`config.mk`:
```
export PLATFORM = asap7
export DESIGN_NAME = fifo_wr_arbiter
export DESIGN_NICKNAME = d
export VERILOG_FILES = /design/src/rtl/fifo_wr_arbiter_pkg.sv /design/src/rtl/fifo_wr_arbiter_rr_pick.sv /design/src/rtl/fifo_wr_arbiter.sv
export SDC_FILE = /design/constraint.sdc
export NUM_CORES = 1
export LEC_CHECK = 0
export ABC_CLOCK_PERIOD_IN_PS = 250
export BUFFER_PORTS_ARGS = -buffer_cell BUFx2_ASAP7_75t_R
export CELL_PAD_IN_SITES_DETAIL_PLACEMENT = 1
export CELL_PAD_IN_SITES_GLOBAL_PLACEMENT = 1
export CORE_MARGIN = 0.75
export CORE_UTILIZATION = 27
export CORNER = TC
export CTS_CLUSTER_DIAMETER = 10
export CTS_CLUSTER_SIZE = 10
export DETAILED_ROUTE_END_ITERATION = 16
export PLACE_DENSITY = 0.89
export SYNTH_ARGS = -nofsm -noshare
export SYNTH_HDL_FRONTEND = slang
export SYNTH_SLANG_ARGS = --single-unit
export TNS_END_PERCENT = 1
```
`constraint.sdc`:
```
# times in ps, capacitances in fF
create_clock -name clk -period 250 [get_ports clk]
set_input_delay 50 -clock clk [delete_from_list [all_inputs] [get_ports clk]]
set_output_delay 50 -clock clk [all_outputs]
set_load 2 [all_outputs]
```
`src/rtl/fifo_wr_arbiter_pkg.sv`:
```
// Shared configuration and FSM encoding for the packet-aware FIFO write arbiter.
package fifo_wr_arbiter_pkg;

   localparam int CFG_ARB_NUM_REQ   = 4;
   localparam int CFG_ARB_MAX_BURST = 16;

   typedef enum logic {
      ARB_ST_IDLE  = 1'b0,
      ARB_ST_GRANT = 1'b1
   } arb_state_e;

endpackage

```
`src/rtl/fifo_wr_arbiter_rr_pick.sv`:
```
// Round-robin pick: first set request at or after ptr_i, wrapping to the lowest set request.
module fifo_wr_arbiter_rr_pick #(
   parameter int NUM_REQ = 4,
   parameter int IDW     = 2
) (
   input  logic [NUM_REQ-1:0] req_i,
   input  logic [IDW-1:0]     ptr_i,
   output logic [NUM_REQ-1:0] grant_oh_o,
   output logic [IDW-1:0]     grant_idx_o
);

   logic [NUM_REQ-1:0] mask;
   logic [NUM_REQ-1:0] masked;
   logic [NUM_REQ-1:0] sel;
   logic               found;

   generate
      for (genvar gi = 0; gi < NUM_REQ; gi++) begin : g_mask
         assign mask[gi] = (IDW'(gi) >= ptr_i);
      end
   endgenerate

   assign masked = req_i & mask;

   // Masked encoder wins when anything sits at/after the pointer; otherwise wrap around.
   always_comb begin
      sel         = (|masked) ? masked : req_i;
      grant_oh_o  = '0;
      grant_idx_o = '0;
      found       = 1'b0;
      for (int i = 0; i < NUM_REQ; i++) begin
         if (sel[i] && !found) begin
            found          = 1'b1;
            grant_oh_o[i]  = 1'b1;
            grant_idx_o    = IDW'(i);
         end
      end
   end

endmodule

```
`src/rtl/fifo_wr_arbiter.sv`:
```
// Packet-aware round-robin arbiter in front of a sync FIFO write port; holds a grant until
// packet end or MAX_BURST beats, and only starts new grants while the FIFO is not almost-full.
module fifo_wr_arbiter
   import fifo_wr_arbiter_pkg::*;
#(
   parameter int NUM_REQ    = CFG_ARB_NUM_REQ,
   parameter int DATA_WIDTH = 32,
   parameter int MAX_BURST  = CFG_ARB_MAX_BURST,
   parameter int IDW        = $clog2(NUM_REQ),
   parameter int BCW        = $clog2(MAX_BURST + 1)
) (
   input  logic                          clk,
   input  logic                          reset,
   input  logic [NUM_REQ-1:0]            req_valid,
   input  logic [NUM_REQ-1:0]            req_last,
   input  logic [NUM_REQ*DATA_WIDTH-1:0] req_data,
   output logic [NUM_REQ-1:0]            req_ready,
   output logic                          o_valid_s,
   output logic [DATA_WIDTH-1:0]         o_data,
   input  logic                          i_ready_s,
   input  logic                          i_almostfull,
   output logic [IDW-1:0]                o_grant_id,
   output logic                          o_busy,
   output logic                          o_pkt_done
);

   arb_state_e         state_q,     state_d;
   logic [IDW-1:0]     rr_ptr_q,    rr_ptr_d;
   logic [BCW-1:0]     burst_cnt_q, burst_cnt_d;
   logic [IDW-1:0]     grant_id_q,  grant_id_d;
   logic [NUM_REQ-1:0] grant_oh_q,  grant_oh_d;
   logic               pkt_done_q,  pkt_done_d;

   logic [NUM_REQ-1:0]    pick_oh;
   logic [IDW-1:0]        pick_idx;
   logic                  busy;
   logic                  owner_valid;
   logic                  beat_acc;
   logic                  beat_last;
   logic                  burst_end;
   logic [DATA_WIDTH-1:0] src_data [NUM_REQ];

   fifo_wr_arbiter_rr_pick #(
      .NUM_REQ (NUM_REQ),
      .IDW     (IDW)
   ) u_rr_pick (
      .req_i       (req_valid),
      .ptr_i       (rr_ptr_q),
      .grant_oh_o  (pick_oh),
      .grant_idx_o (pick_idx)
   );

   generate
      for (genvar gi = 0; gi < NUM_REQ; gi++) begin : g_src
         assign src_data[gi] = req_data[gi*DATA_WIDTH +: DATA_WIDTH];
      end
   endgenerate

   assign busy        = (state_q == ARB_ST_GRANT);
   assign owner_valid = |(req_valid & grant_oh_q);
   assign beat_acc    = busy && owner_valid && i_ready_s;
   assign beat_last   = |(req_last & grant_oh_q);
   assign burst_end   = (burst_cnt_q == BCW'(MAX_BURST - 1));

   always_ff @(posedge clk or posedge reset) begin
      if (reset) begin
         state_q     <= ARB_ST_IDLE;
         rr_ptr_q    <= '0;
         burst_cnt_q <= '0;
         grant_id_q  <= '0;
         grant_oh_q  <= '0;
         pkt_done_q  <= 1'b0;
      end else begin
         state_q     <= state_d;
         rr_ptr_q    <= rr_ptr_d;
         burst_cnt_q <= burst_cnt_d;
         grant_id_q  <= grant_id_d;
         grant_oh_q  <= grant_oh_d;
         pkt_done_q  <= pkt_done_d;
      end
   end

   always_comb begin
      state_d     = state_q;
      rr_ptr_d    = rr_ptr_q;
      burst_cnt_d = burst_cnt_q;
      grant_id_d  = grant_id_q;
      grant_oh_d  = grant_oh_q;
      pkt_done_d  = 1'b0;
      case (state_q)
         ARB_ST_IDLE: begin
            if (|req_valid && !i_almostfull) begin
               state_d     = ARB_ST_GRANT;
               grant_id_d  = pick_idx;
               grant_oh_d  = pick_oh;
               burst_cnt_d = '0;
            end
         end
         ARB_ST_GRANT: begin
            if (beat_acc) begin
               burst_cnt_d = burst_cnt_q + BCW'(1);
               // The pointer moves past the owner only when its grant closes.
               if (beat_last || burst_end) begin
                  state_d    = ARB_ST_IDLE;
                  pkt_done_d = 1'b1;
                  rr_ptr_d   = (grant_id_q == IDW'(NUM_REQ - 1)) ? '0 : grant_id_q + 1'b1;
               end
            end
         end
         default: state_d = ARB_ST_IDLE;
      endcase
   end

   assign o_busy     = busy;
   assign o_pkt_done = pkt_done_q;
   assign o_grant_id = grant_id_q;
   assign o_valid_s  = busy && owner_valid;
   assign req_ready  = busy ? (grant_oh_q & {NUM_REQ{i_ready_s}}) : '0;
   assign o_data     = src_data[grant_id_q];

endmodule
```
==> results of run 1 <==
## power by group
| part | total (mW) | internal [mW] | switching (mW) |
|---|---|---|---|
| registers | 0.131 | 0.106 | 0.0244 |
| clock network | 0.0616 | 0.0384 | 0.0232 |
| logic | 1.21 | 0.722 | 0.484 |
| total | 1.40 | 0.867 | 0.532 |
## stage by stage
stage / util (%) / hold slack (ps) / setup slack (ps)
floorplan: - / 56.0 / -2.09
global placement: 42.3 / 58.3 / -24.6
detailed placement: 42.3 / 59.6 / -27.0
CTS: 45.4 / 28.4 / -71.6
global route: 45.9 / 31.1 / -79.9
finish: 45.9 / 28.3 / -74.0
## worst reg2reg max path: cells and delay by family, from the launching register on
family / cells / stage delay (ps)
AOI/OAI and AO/OA: 3 / 71
buffers and inverters: 1 / 22
DFF: 1 / 80
and+or+nand+nor: 1 / 51
## Yosys cell counts, drive strengths merged
cell type	n
AO21	75
AND2	64
OA21	38
OR2	34
BUF	23
INV	20
DFFASRHQN	15
AND3	9
OR3	6
AO22	5
AOI21	4
NAND2	4
NOR2	3
AND5	2
NOR3	2
OA211	2
OAI21	2
OAI22	1
TIEHI	1
XOR2	1
## metal layers
layer	wire length (microns)	global-route usage [%]	up-vias	share of wire (%)
M4	163	2.80	81	13
M3	575	19.8	293	47
M6	0	0	0	0
M1	-	-	1439	-
M7	0	0	-	0
M5	72	2.30	2	5.9
M2	414	20.1	1886	34
## flip-flops by register name, summed over array words and instances, names as in the netlist
register,flops
o_busy,1
rr_ptr_q,2
o_pkt_done,1
burst_cnt_q,5
grant_oh_q,4
o_grant_id,2
## cells by family after synthesis
kind of cell	count (synthesis)
AO/OA/AOI/OAI	127
XOR/XNOR	1
AND/OR/NAND/NOR	124
flip-flops	15
buffers and inverters	43
other	1
## repair_timing
| item | in CTS | in global routing |
|---|---|---|
| pin swaps | 5 | 3 |
| gates cloned | 6 | 0 |
| gates resized for setup | 72 | 11 |
| setup buffers | 3 | 0 |
| setup endpoints to repair | 38 | 39 |
## placed cells by master (no fill, tap or decap)
cell type	count
BUFx2	152
OR2x2	34
INVx1	18
TIEHIx1	15
BUFx10	2
INVx4	1
AND2x2	58
BUFx4	3
NAND2x1	4
NOR3x1	2
AND3x1	9
OAI21x1	2
AO22x1	5
INVx2	1
OR3x1	6
AO21x1	75
AOI21x1	4
XOR2x2	1
DFFASRHQNx1	15
BUFx6f	32
AND5x1	2
BUFx3	20
OAI22x1	1
OA211x2	2
BUFx4f	2
BUFx12f	2
NOR2x1	3
OA21x2	38
AND2x4	6
## cell type report
cell class                 count  area share, %
multi-input combinational    252           45.4
clock buffer                   4          0.977
tie                           15           1.26
tap                           78           4.35
sequential                    15           10.9
inverter                      20           1.79
timing repair buffer         209           35.3
## worst paths after layout
check                          startpoint        endpoint
min reg2reg                burst_cnt_q[3]  burst_cnt_q[3]
max reg2reg                   rr_ptr_q[1]   grant_oh_q[3]
max                         o_grant_id[1]       o_data[2]
min in group clk             req_valid[0]   grant_oh_q[0]
max in group asynchronous           reset  burst_cnt_q[0]
min                                 reset     rr_ptr_q[0]
==> reports/results.txt, run 1 <==
Gp weighted congestion = 0.533
Root Driver = BUFx4
Classification of the worst setup path = reg -> out
Clk slew on worst S/H paths = 20 ps
Fmax achieved = 3.09 GHz
Leakage power = 47.1 nW
Rows = 39
Largest net degree at the start of global routing = 36
Status = finished, violations left
R2R Setup Slk = 8 ps
Iter 0 DRT Violations = 58
CTS tree = done
Share of layout cells above drive strength 1 = 68.7%
Synth unique cells = 23
Fin crit share = 130%
Compound-Gate Fraction of Synth Area = 38.3%
Sequential cell area = 5.69 sq um
Fin cells = 593
Filler Cells Inserted = 875
GRT Util Overall = 9.30%
Crit. End Element = primary output
WP data required = 200 ps
Final net count = 656
Worst Slack Setup Final = -74.0 ps
Clock Latency Late Sink = 50 ps
CTS Buf Count = 3
Sink Count = 15
Final hold violations = 0
Seq/Total Area, Yosys = 17.9%
GRT overflow = 0
Final Critical Period = 324 ps
Post-Layout Inst Area = 52.3 sq um
Largest family of logic cells by synthesized area = compound AO/OA/AOI/OAI gates
Power Total = 1.40 mW
Xor and xnor area share after synthesis = 0.505%
Total of max-cap violations = 0
Adder-cell share of the synthesized area = 0%
Power Dens Cells = 26,800 nW/um^2
Area contributors post-synth = AO21x1 21%, DFFASRHQNx1 18%, AND2x2 18%
# H-tree levels = 1
Total core area = 114 sq um
Vias in the first global route = 3,815
Drt drc = 0
WP buf/inv = 3
CP startpoint kind = flop
Worst hold path class = in -> async
Slowest cell delay on critical path = 66 ps
Chip height = 12.3 microns
Clock skew = 2.99 ps
Largest area contributor in the netlist = AO21x1
Critical path, cell by cell = BUFx3, BUFx6f, AND2x2, AO21x1, OR2x2, OA21x2, BUFx6f
Pre-Repair DR Iteration Count = 2
Hpwl dp = 947 microns
Worst reg-to-reg path cell count = 5
Slew @ Worst Pin = 132 ps
Vias = 3,701
DIE WIDTH = 12.3 microns
Inst Count DP = 580
Most used cell, CP = BUFx6f
Area growth syn-to-layout = 64.5%
Crit-path max FO = 6
Slew Limit Headroom = 58.7%
Arrival time at the worst endpoint = 274 ps
Initial core utilization = 27.9%
Cells after Synth = 311
Setup_tns = -2285 ps
Hold buffer count at cts = 0
Via density = 6.24
Simple-gate area share of the yosys netlist = 34.8%
Area of the multi-input gates = 23.7 sq um
Crit path max-delay cell type = DFFASRHQNx1
Routed Antenna Nets = 0
Final setup viols = 38
Top cell type's share of synthesized area = 20.7%
Post-Syn Area = 31.8 sq um
Placed Instance Area = 48.1 sq um
Failing checks = setup timing
Antenna diodes = 0
Critical path's top delay family = buffers and inverters
First-pass GRT wire length = 1850 microns
IR drop worst, VDD = 11.1 mV
IO Count = 181
Routed WL = 1230 microns
RSZ-0062 raised after global routing = true
Routed wire per std cell = 2.07 microns
Synth Area per Inst = 0.102 sq um
IO buf count = 180
Die area = 152 sq um
Maximum root-to-sink buffer count = 2
Yosys reg bits = 15
Synth Warn # = 1
Slew Viols, Final = 0
Worst path depth = 7
(Power assumes the default switching activity.)
==> run 2, diff against run 1 <==
ABC_AREA = 1   (was unset)
CORE_UTILIZATION = 28   (was 27)
==> reports/results.txt, run 2 <==
Status = finished, violations left
Failing checks = setup timing
Main synth FF type = DFFASRHQNx1
Leakage power = 42.9 nW
Chip height = 12.4 microns
IR drop worst, VDD = 10.4 mV
Top cells by count, synth = 37 x AND2x2, 37 x OA21x2, 35 x AO21x1, 35 x OR2x2, 32 x AO22x1
Slew @ Worst Pin = 137 ps
Final hold violations = 0
Worst hold path class = in -> async
Vias = 3,679
Slew Viols, Final = 0
CTS Buf Count = 3
Die area = 153 sq um
CP startpoint kind = flop
Inst Count DP = 570
Post-Syn Area = 33.0 sq um
Critical path origin = o_grant_id[0]
Filler Cells Inserted = 844
Classification of the worst setup path = reg -> out
Rows = 39
DIE WIDTH = 12.4 microns
Total core area = 114 sq um
Hold buffer count at cts = 0
Hpwl dp = 986 microns
Drt drc = 0
Area contributors post-synth = DFFASRHQNx1 17%, AO22x1 13%, OA21x2 11%
Via density = 6.33
Synth Warn # = 1
Final net count = 644
Synth Area per Inst = 0.109 sq um
Power Dens Cells = 23,800 nW/um^2
Cells after Synth = 303
WP data required = 200 ps
Area of the multi-input gates = 24.7 sq um
Routed WL = 1230 microns
Routed Antenna Nets = 0
Clk slew on worst S/H paths = 20 ps
Arrival time at the worst endpoint = 263 ps
Seq/Total Area, Yosys = 17.2%
FFs w/ async S/R, synth = 100%
R2R Setup Slk = 17 ps
Setup crit end = o_data[17]
Reg2Reg Launch Point = o_busy
Worst reg-to-reg path cell count = 7
Final Critical Period = 313 ps
RSZ-0062 raised after global routing = true
Power Total = 1.24 mW
Share of layout cells above drive strength 1 = 64.6%
IO buf count = 180
Reg-to-Reg End = burst_cnt_q[3]
CTS tree = done
Area growth syn-to-layout = 57.8%
First-pass GRT wire length = 1870 microns
Iter 0 DRT Violations = 5
Yosys reg bits = 15
Root Driver = BUFx4
Worst Slack Setup Final = -62.7 ps
Antenna diodes = 0
Pre-Repair DR Iteration Count = 2
Most common cell after layout, fill and taps aside = BUFx2
Regs by FF count = burst_cnt_q: 5 flops, grant_oh_q: 4 flops
Sink Count = 15
Clock skew = 2.16 ps
Routed wire per std cell = 2.12 microns
IO Count = 181
Fmax achieved = 3.20 GHz
Crit-path max FO = 24
Reg with most FFs = burst_cnt_q
Final Util = 45.8%
Top cell type's share of synthesized area = 17.2%
Largest net degree at the start of global routing = 25
Final setup viols = 38
Maximum root-to-sink buffer count = 2
Worst slack, placed = -16.7 ps
Total of max-cap violations = 0
# H-tree levels = 1
Clock Latency Late Sink = 50 ps
Gp weighted congestion = 0.544
Fin cells = 581
Slew Limit Headroom = 57.3%
Fin crit share = 125%
Crit. End Element = primary output
Vias in the first global route = 3,718
GRT Util Overall = 9.48%
Max reg flops = 5
Initial core utilization = 29.0%
Largest area contributor in the netlist = DFFASRHQNx1
Synth unique cells = 22
Most frequent cells in the layout = 160 x BUFx2, 37 x OA21x2, 36 x AND2x2
Sequential cell area = 5.69 sq um
GRT overflow = 0
Setup_tns = -1996 ps
run 2: cell count changes in the layout (fill, tap and decap cells not counted), sizes merged, moves of 5 or more:
cell | before | now
AOI21 | 4 | 12
OR3 | 6 | 1
AO21 | 75 | 35
AO22 | 5 | 32
OAI21 | 2 | 11
NOR2 | 3 | 19
NAND2 | 4 | 14
BUF | 213 | 207
AND3 | 9 | 0
AND2 | 64 | 38
run 2: worst min-delay path by stage:
stage,from,end,slack (ps),cells after the start
floorplan,burst_cnt_q[4],burst_cnt_q[4],58,1
global placement,burst_cnt_q[4],burst_cnt_q[4],60,1
detailed placement,burst_cnt_q[4],burst_cnt_q[4],61,1
CTS,reset,grant_oh_q[0],28,2
global route,reset,grant_oh_q[0],31,2
finish,reset,grant_oh_q[0],28,2
run 2: layout make-up:
class	count	area share, %
Multi-Input combinational cell	243	47.4
Sequential cell	15	10.9
Timing Repair Buffer	203	32.7
Tap cell	78	4.37
Tie cell	15	1.26
Clock buffer	4	0.980
Inverter	23	2.41
run 2: metrics by stage:
step / hold slack, ps / instance area (sq um)
final: 27.6 / 52.1
after CTS: 28.4 / 51.5
after floorplan: 58.1 / 33.6
after global routing: 31.2 / 52.1
after global placement: 60.4 / 49.3
after detailed placement: 60.9 / 49.3
run 2: worst max-delay path: stages (launching register included):
cell and delay [ps]:
DFFASRHQNx1 64, BUFx6f 28, INVx6 14, BUFx12f 22, OR2x2 27, AO22x1 26, BUFx2 22
run 2: timing repair:
| item | CTS | global route |
|---|---|---|
| endpoints found under the setup margin | 39 | 39 |
| cloned | 3 | 1 |
| pin swaps | 4 | 2 |
| resized for setup | 34 | 9 |
| setup buffers | 3 | 1 |
run 2: cell families (layout without fill, tap and decap cells):
group	after synthesis	count (layout)	synth area share, %
DFF	15	15	17.2
and+or+nand+nor	110	110	30.2
buffers and inverters	44	230	8.05
xor gates and xnor gates	1	1	0.486
AOI/OAI and AO/OA	132	132	43.9
other	1	15	0.133
run 2: metal layers:
metal	track usage [%]	wire, microns
M7	0	0
M6	0	0
M5	2.68	65
M4	3.47	185
M3	18.9	554
M2	21.1	426
run 2: where the power goes:
part           switching (mW)  leakage, nW  internal (mW)  total [mW]
combinational           0.458         39.8          0.569        1.03
sequential             0.0410         2.46          0.105       0.146
clock                  0.0244        0.665         0.0384      0.0628
total                   0.524         42.9          0.713        1.24
==> run 3, diff against run 2 <==
BUFFER_PORTS_ARGS = unset   (was -buffer_cell BUFx2_ASAP7_75t_R)
CORE_UTILIZATION = 39   (was 28)
DONT_BUFFER_PORTS = 1   (was unset)
PLACE_DENSITY = 0.86   (was 0.89)
==> reports/results.txt, run 3 (synthesized netlist as in run 2, its figures left out) <==
Routed Antenna Nets = 0
Iter 0 DRT Violations = 24
Regs by FF count = burst_cnt_q: 5 flops, grant_oh_q: 4 flops
CP startpoint kind = flop
Sequential cell area = 5.69 sq um
Slew Viols, Final = 0
Area of the multi-input gates = 25.1 sq um
Final net count = 469
Total core area = 81.8 sq um
Via density = 7.42
Vias in the first global route = 2,930
Power Dens Cells = 27,600 nW/um^2
GRT Util Overall = 9.96%
Root Driver = BUFx2
Antenna diodes = 0
Sink Count = 15
Chip height = 10.7 microns
Slowest cell delay on critical path = 64 ps
WP data required = 200 ps
Post-Layout Inst Area = 38.2 sq um
Reg with most FFs = burst_cnt_q
Final hold violations = 0
First-pass GRT wire length = 1440 microns
Clock Latency Late Sink = 45 ps
Leakage power = 29.5 nW
Total of max-cap violations = 0
Crit path max-delay cell type = DFFASRHQNx1
Routed WL = 990 microns
Worst hold path class = in -> reg
Critical path, cell by cell = BUFx6f, BUFx6f, AND2x2, AO21x1, AO22x2
Gp weighted congestion = 0.548
Maximum root-to-sink buffer count = 2
Worst slack, placed = 3.70 ps
Slew @ Worst Pin = 135 ps
Rows = 33
Final Util = 46.7%
DIE WIDTH = 10.7 microns
IR drop worst, VDD = 4.84 mV
Filler Cells Inserted = 580
Critical path's top delay family = flip-flops
Most common cell after layout, fill and taps aside = OA21x2
Hpwl dp = 798 microns
IO buf count = 0
Drt drc = 0
R2R Setup Slk = 11 ps
Arrival time at the worst endpoint = 238 ps
RSZ-0062 raised after global routing = true
Final Critical Period = 287 ps
Most frequent cells in the layout = 37 x OA21x2, 36 x AND2x2, 35 x OR2x2, 35 x AO21x1, 30 x AO22x2
Max reg flops = 5
Fin cells = 394
Slew Limit Headroom = 57.7%
Crit. End Element = primary output
Initial core utilization = 40.3%
GRT overflow = 0
Area growth syn-to-layout = 15.8%
Clock skew = 3.34 ps
Failing checks = setup timing
Most used cell, CP = BUFx6f
Routed wire per std cell = 2.51 microns
Classification of the worst setup path = reg -> out
Pre-Repair DR Iteration Count = 4
# H-tree levels = 1
Clk slew on worst S/H paths = 28 ps
CTS Buf Count = 3
Largest net degree at the start of global routing = 29
Die area = 114 sq um
Final setup viols = 37
Status = finished, violations left
Power Total = 1.05 mW
WP buf/inv = 2
Crit-path max FO = 12
Share of layout cells above drive strength 1 = 54.3%
Placed Instance Area = 36.2 sq um
Vias = 2,925
Worst Slack Setup Final = -37.5 ps
Fmax achieved = 3.48 GHz
Inst Count DP = 385
Fin crit share = 115%
CTS tree = done
IO Count = 181
run 3: cell types whose count changed in the layout (fill, tap and decap cells not counted):
cell and change:
AO22x1 -29, BUFx12f -1, BUFx3 -17, AO22x2 +29, BUFx2 -156, BUFx10 -1
INVx6 -1, BUFx6f +5, BUFx24 -1, BUFx16f -2, INVx1 +1, BUFx4f +1
BUFx4 -3
run 3: power breakdown:
part | switching (mW) | total, mW | internal, mW
Sequential | 0.0349 | 0.140 | 0.105
Combinational | 0.426 | 0.875 | 0.448
Clock | 0.0240 | 0.0403 | 0.0163
Total | 0.485 | 1.05 | 0.569
run 3: final timing paths:
kind,startpoint,end,cells past startpoint
max in group asynchronous,reset,burst_cnt_q[2],1
max,o_grant_id[0],o_data[2],5
min,req_valid[0],o_grant_id[0],3
min in group asynchronous,reset,burst_cnt_q[0],1
max reg2reg,burst_cnt_q[0],o_busy,5
min reg2reg,burst_cnt_q[4],burst_cnt_q[4],1
run 3: what timing repair did:
| action | CTS | global route |
|---|---|---|
| gates resized for setup | 43 | 9 |
| setup buffers | 1 | 0 |
| gates cloned | 3 | 1 |
| setup endpoints to repair | 37 | 38 |
| hold buffers | 0 | 0 |
| pin swaps | 1 | 0 |
run 3: stage by stage:
stage | TNS [ps] | hold slack [ps]
floorplan | -70.5 | 58.1
global placement | 0 | 60.5
detailed placement | 0 | 61.9
CTS | -1058 | 12.2
global route | -1330 | 11.3
finish | -1062 | 12.4
run 3: layout make-up:
| cell class | count | share of cell area, % |
|---|---|---|
| Tap cell | 66 | 5.04 |
| Sequential cell | 15 | 14.9 |
| Clock buffer | 4 | 0.764 |
| Timing Repair Buffer | 28 | 8.78 |
| Multi-Input combinational cell | 243 | 65.7 |
| Tie cell | 15 | 1.72 |
| Inverter | 23 | 3.09 |
run 3: worst min-delay path, stage by stage:
cell and delay (ps):
NAND2x1 7, OAI21x1 8, OAI21x1 8
run 3: routing by layer:
layer	vias up	routed length (microns)	GRT usage, %	share of wire [%]
M7	-	0	0	0
M6	0	0	0	0
M5	0	87	5.18	8.8
M4	103	142	3.50	14
M3	264	455	20.3	46
M2	1487	304	19.6	31
M1	1071	-	-	-
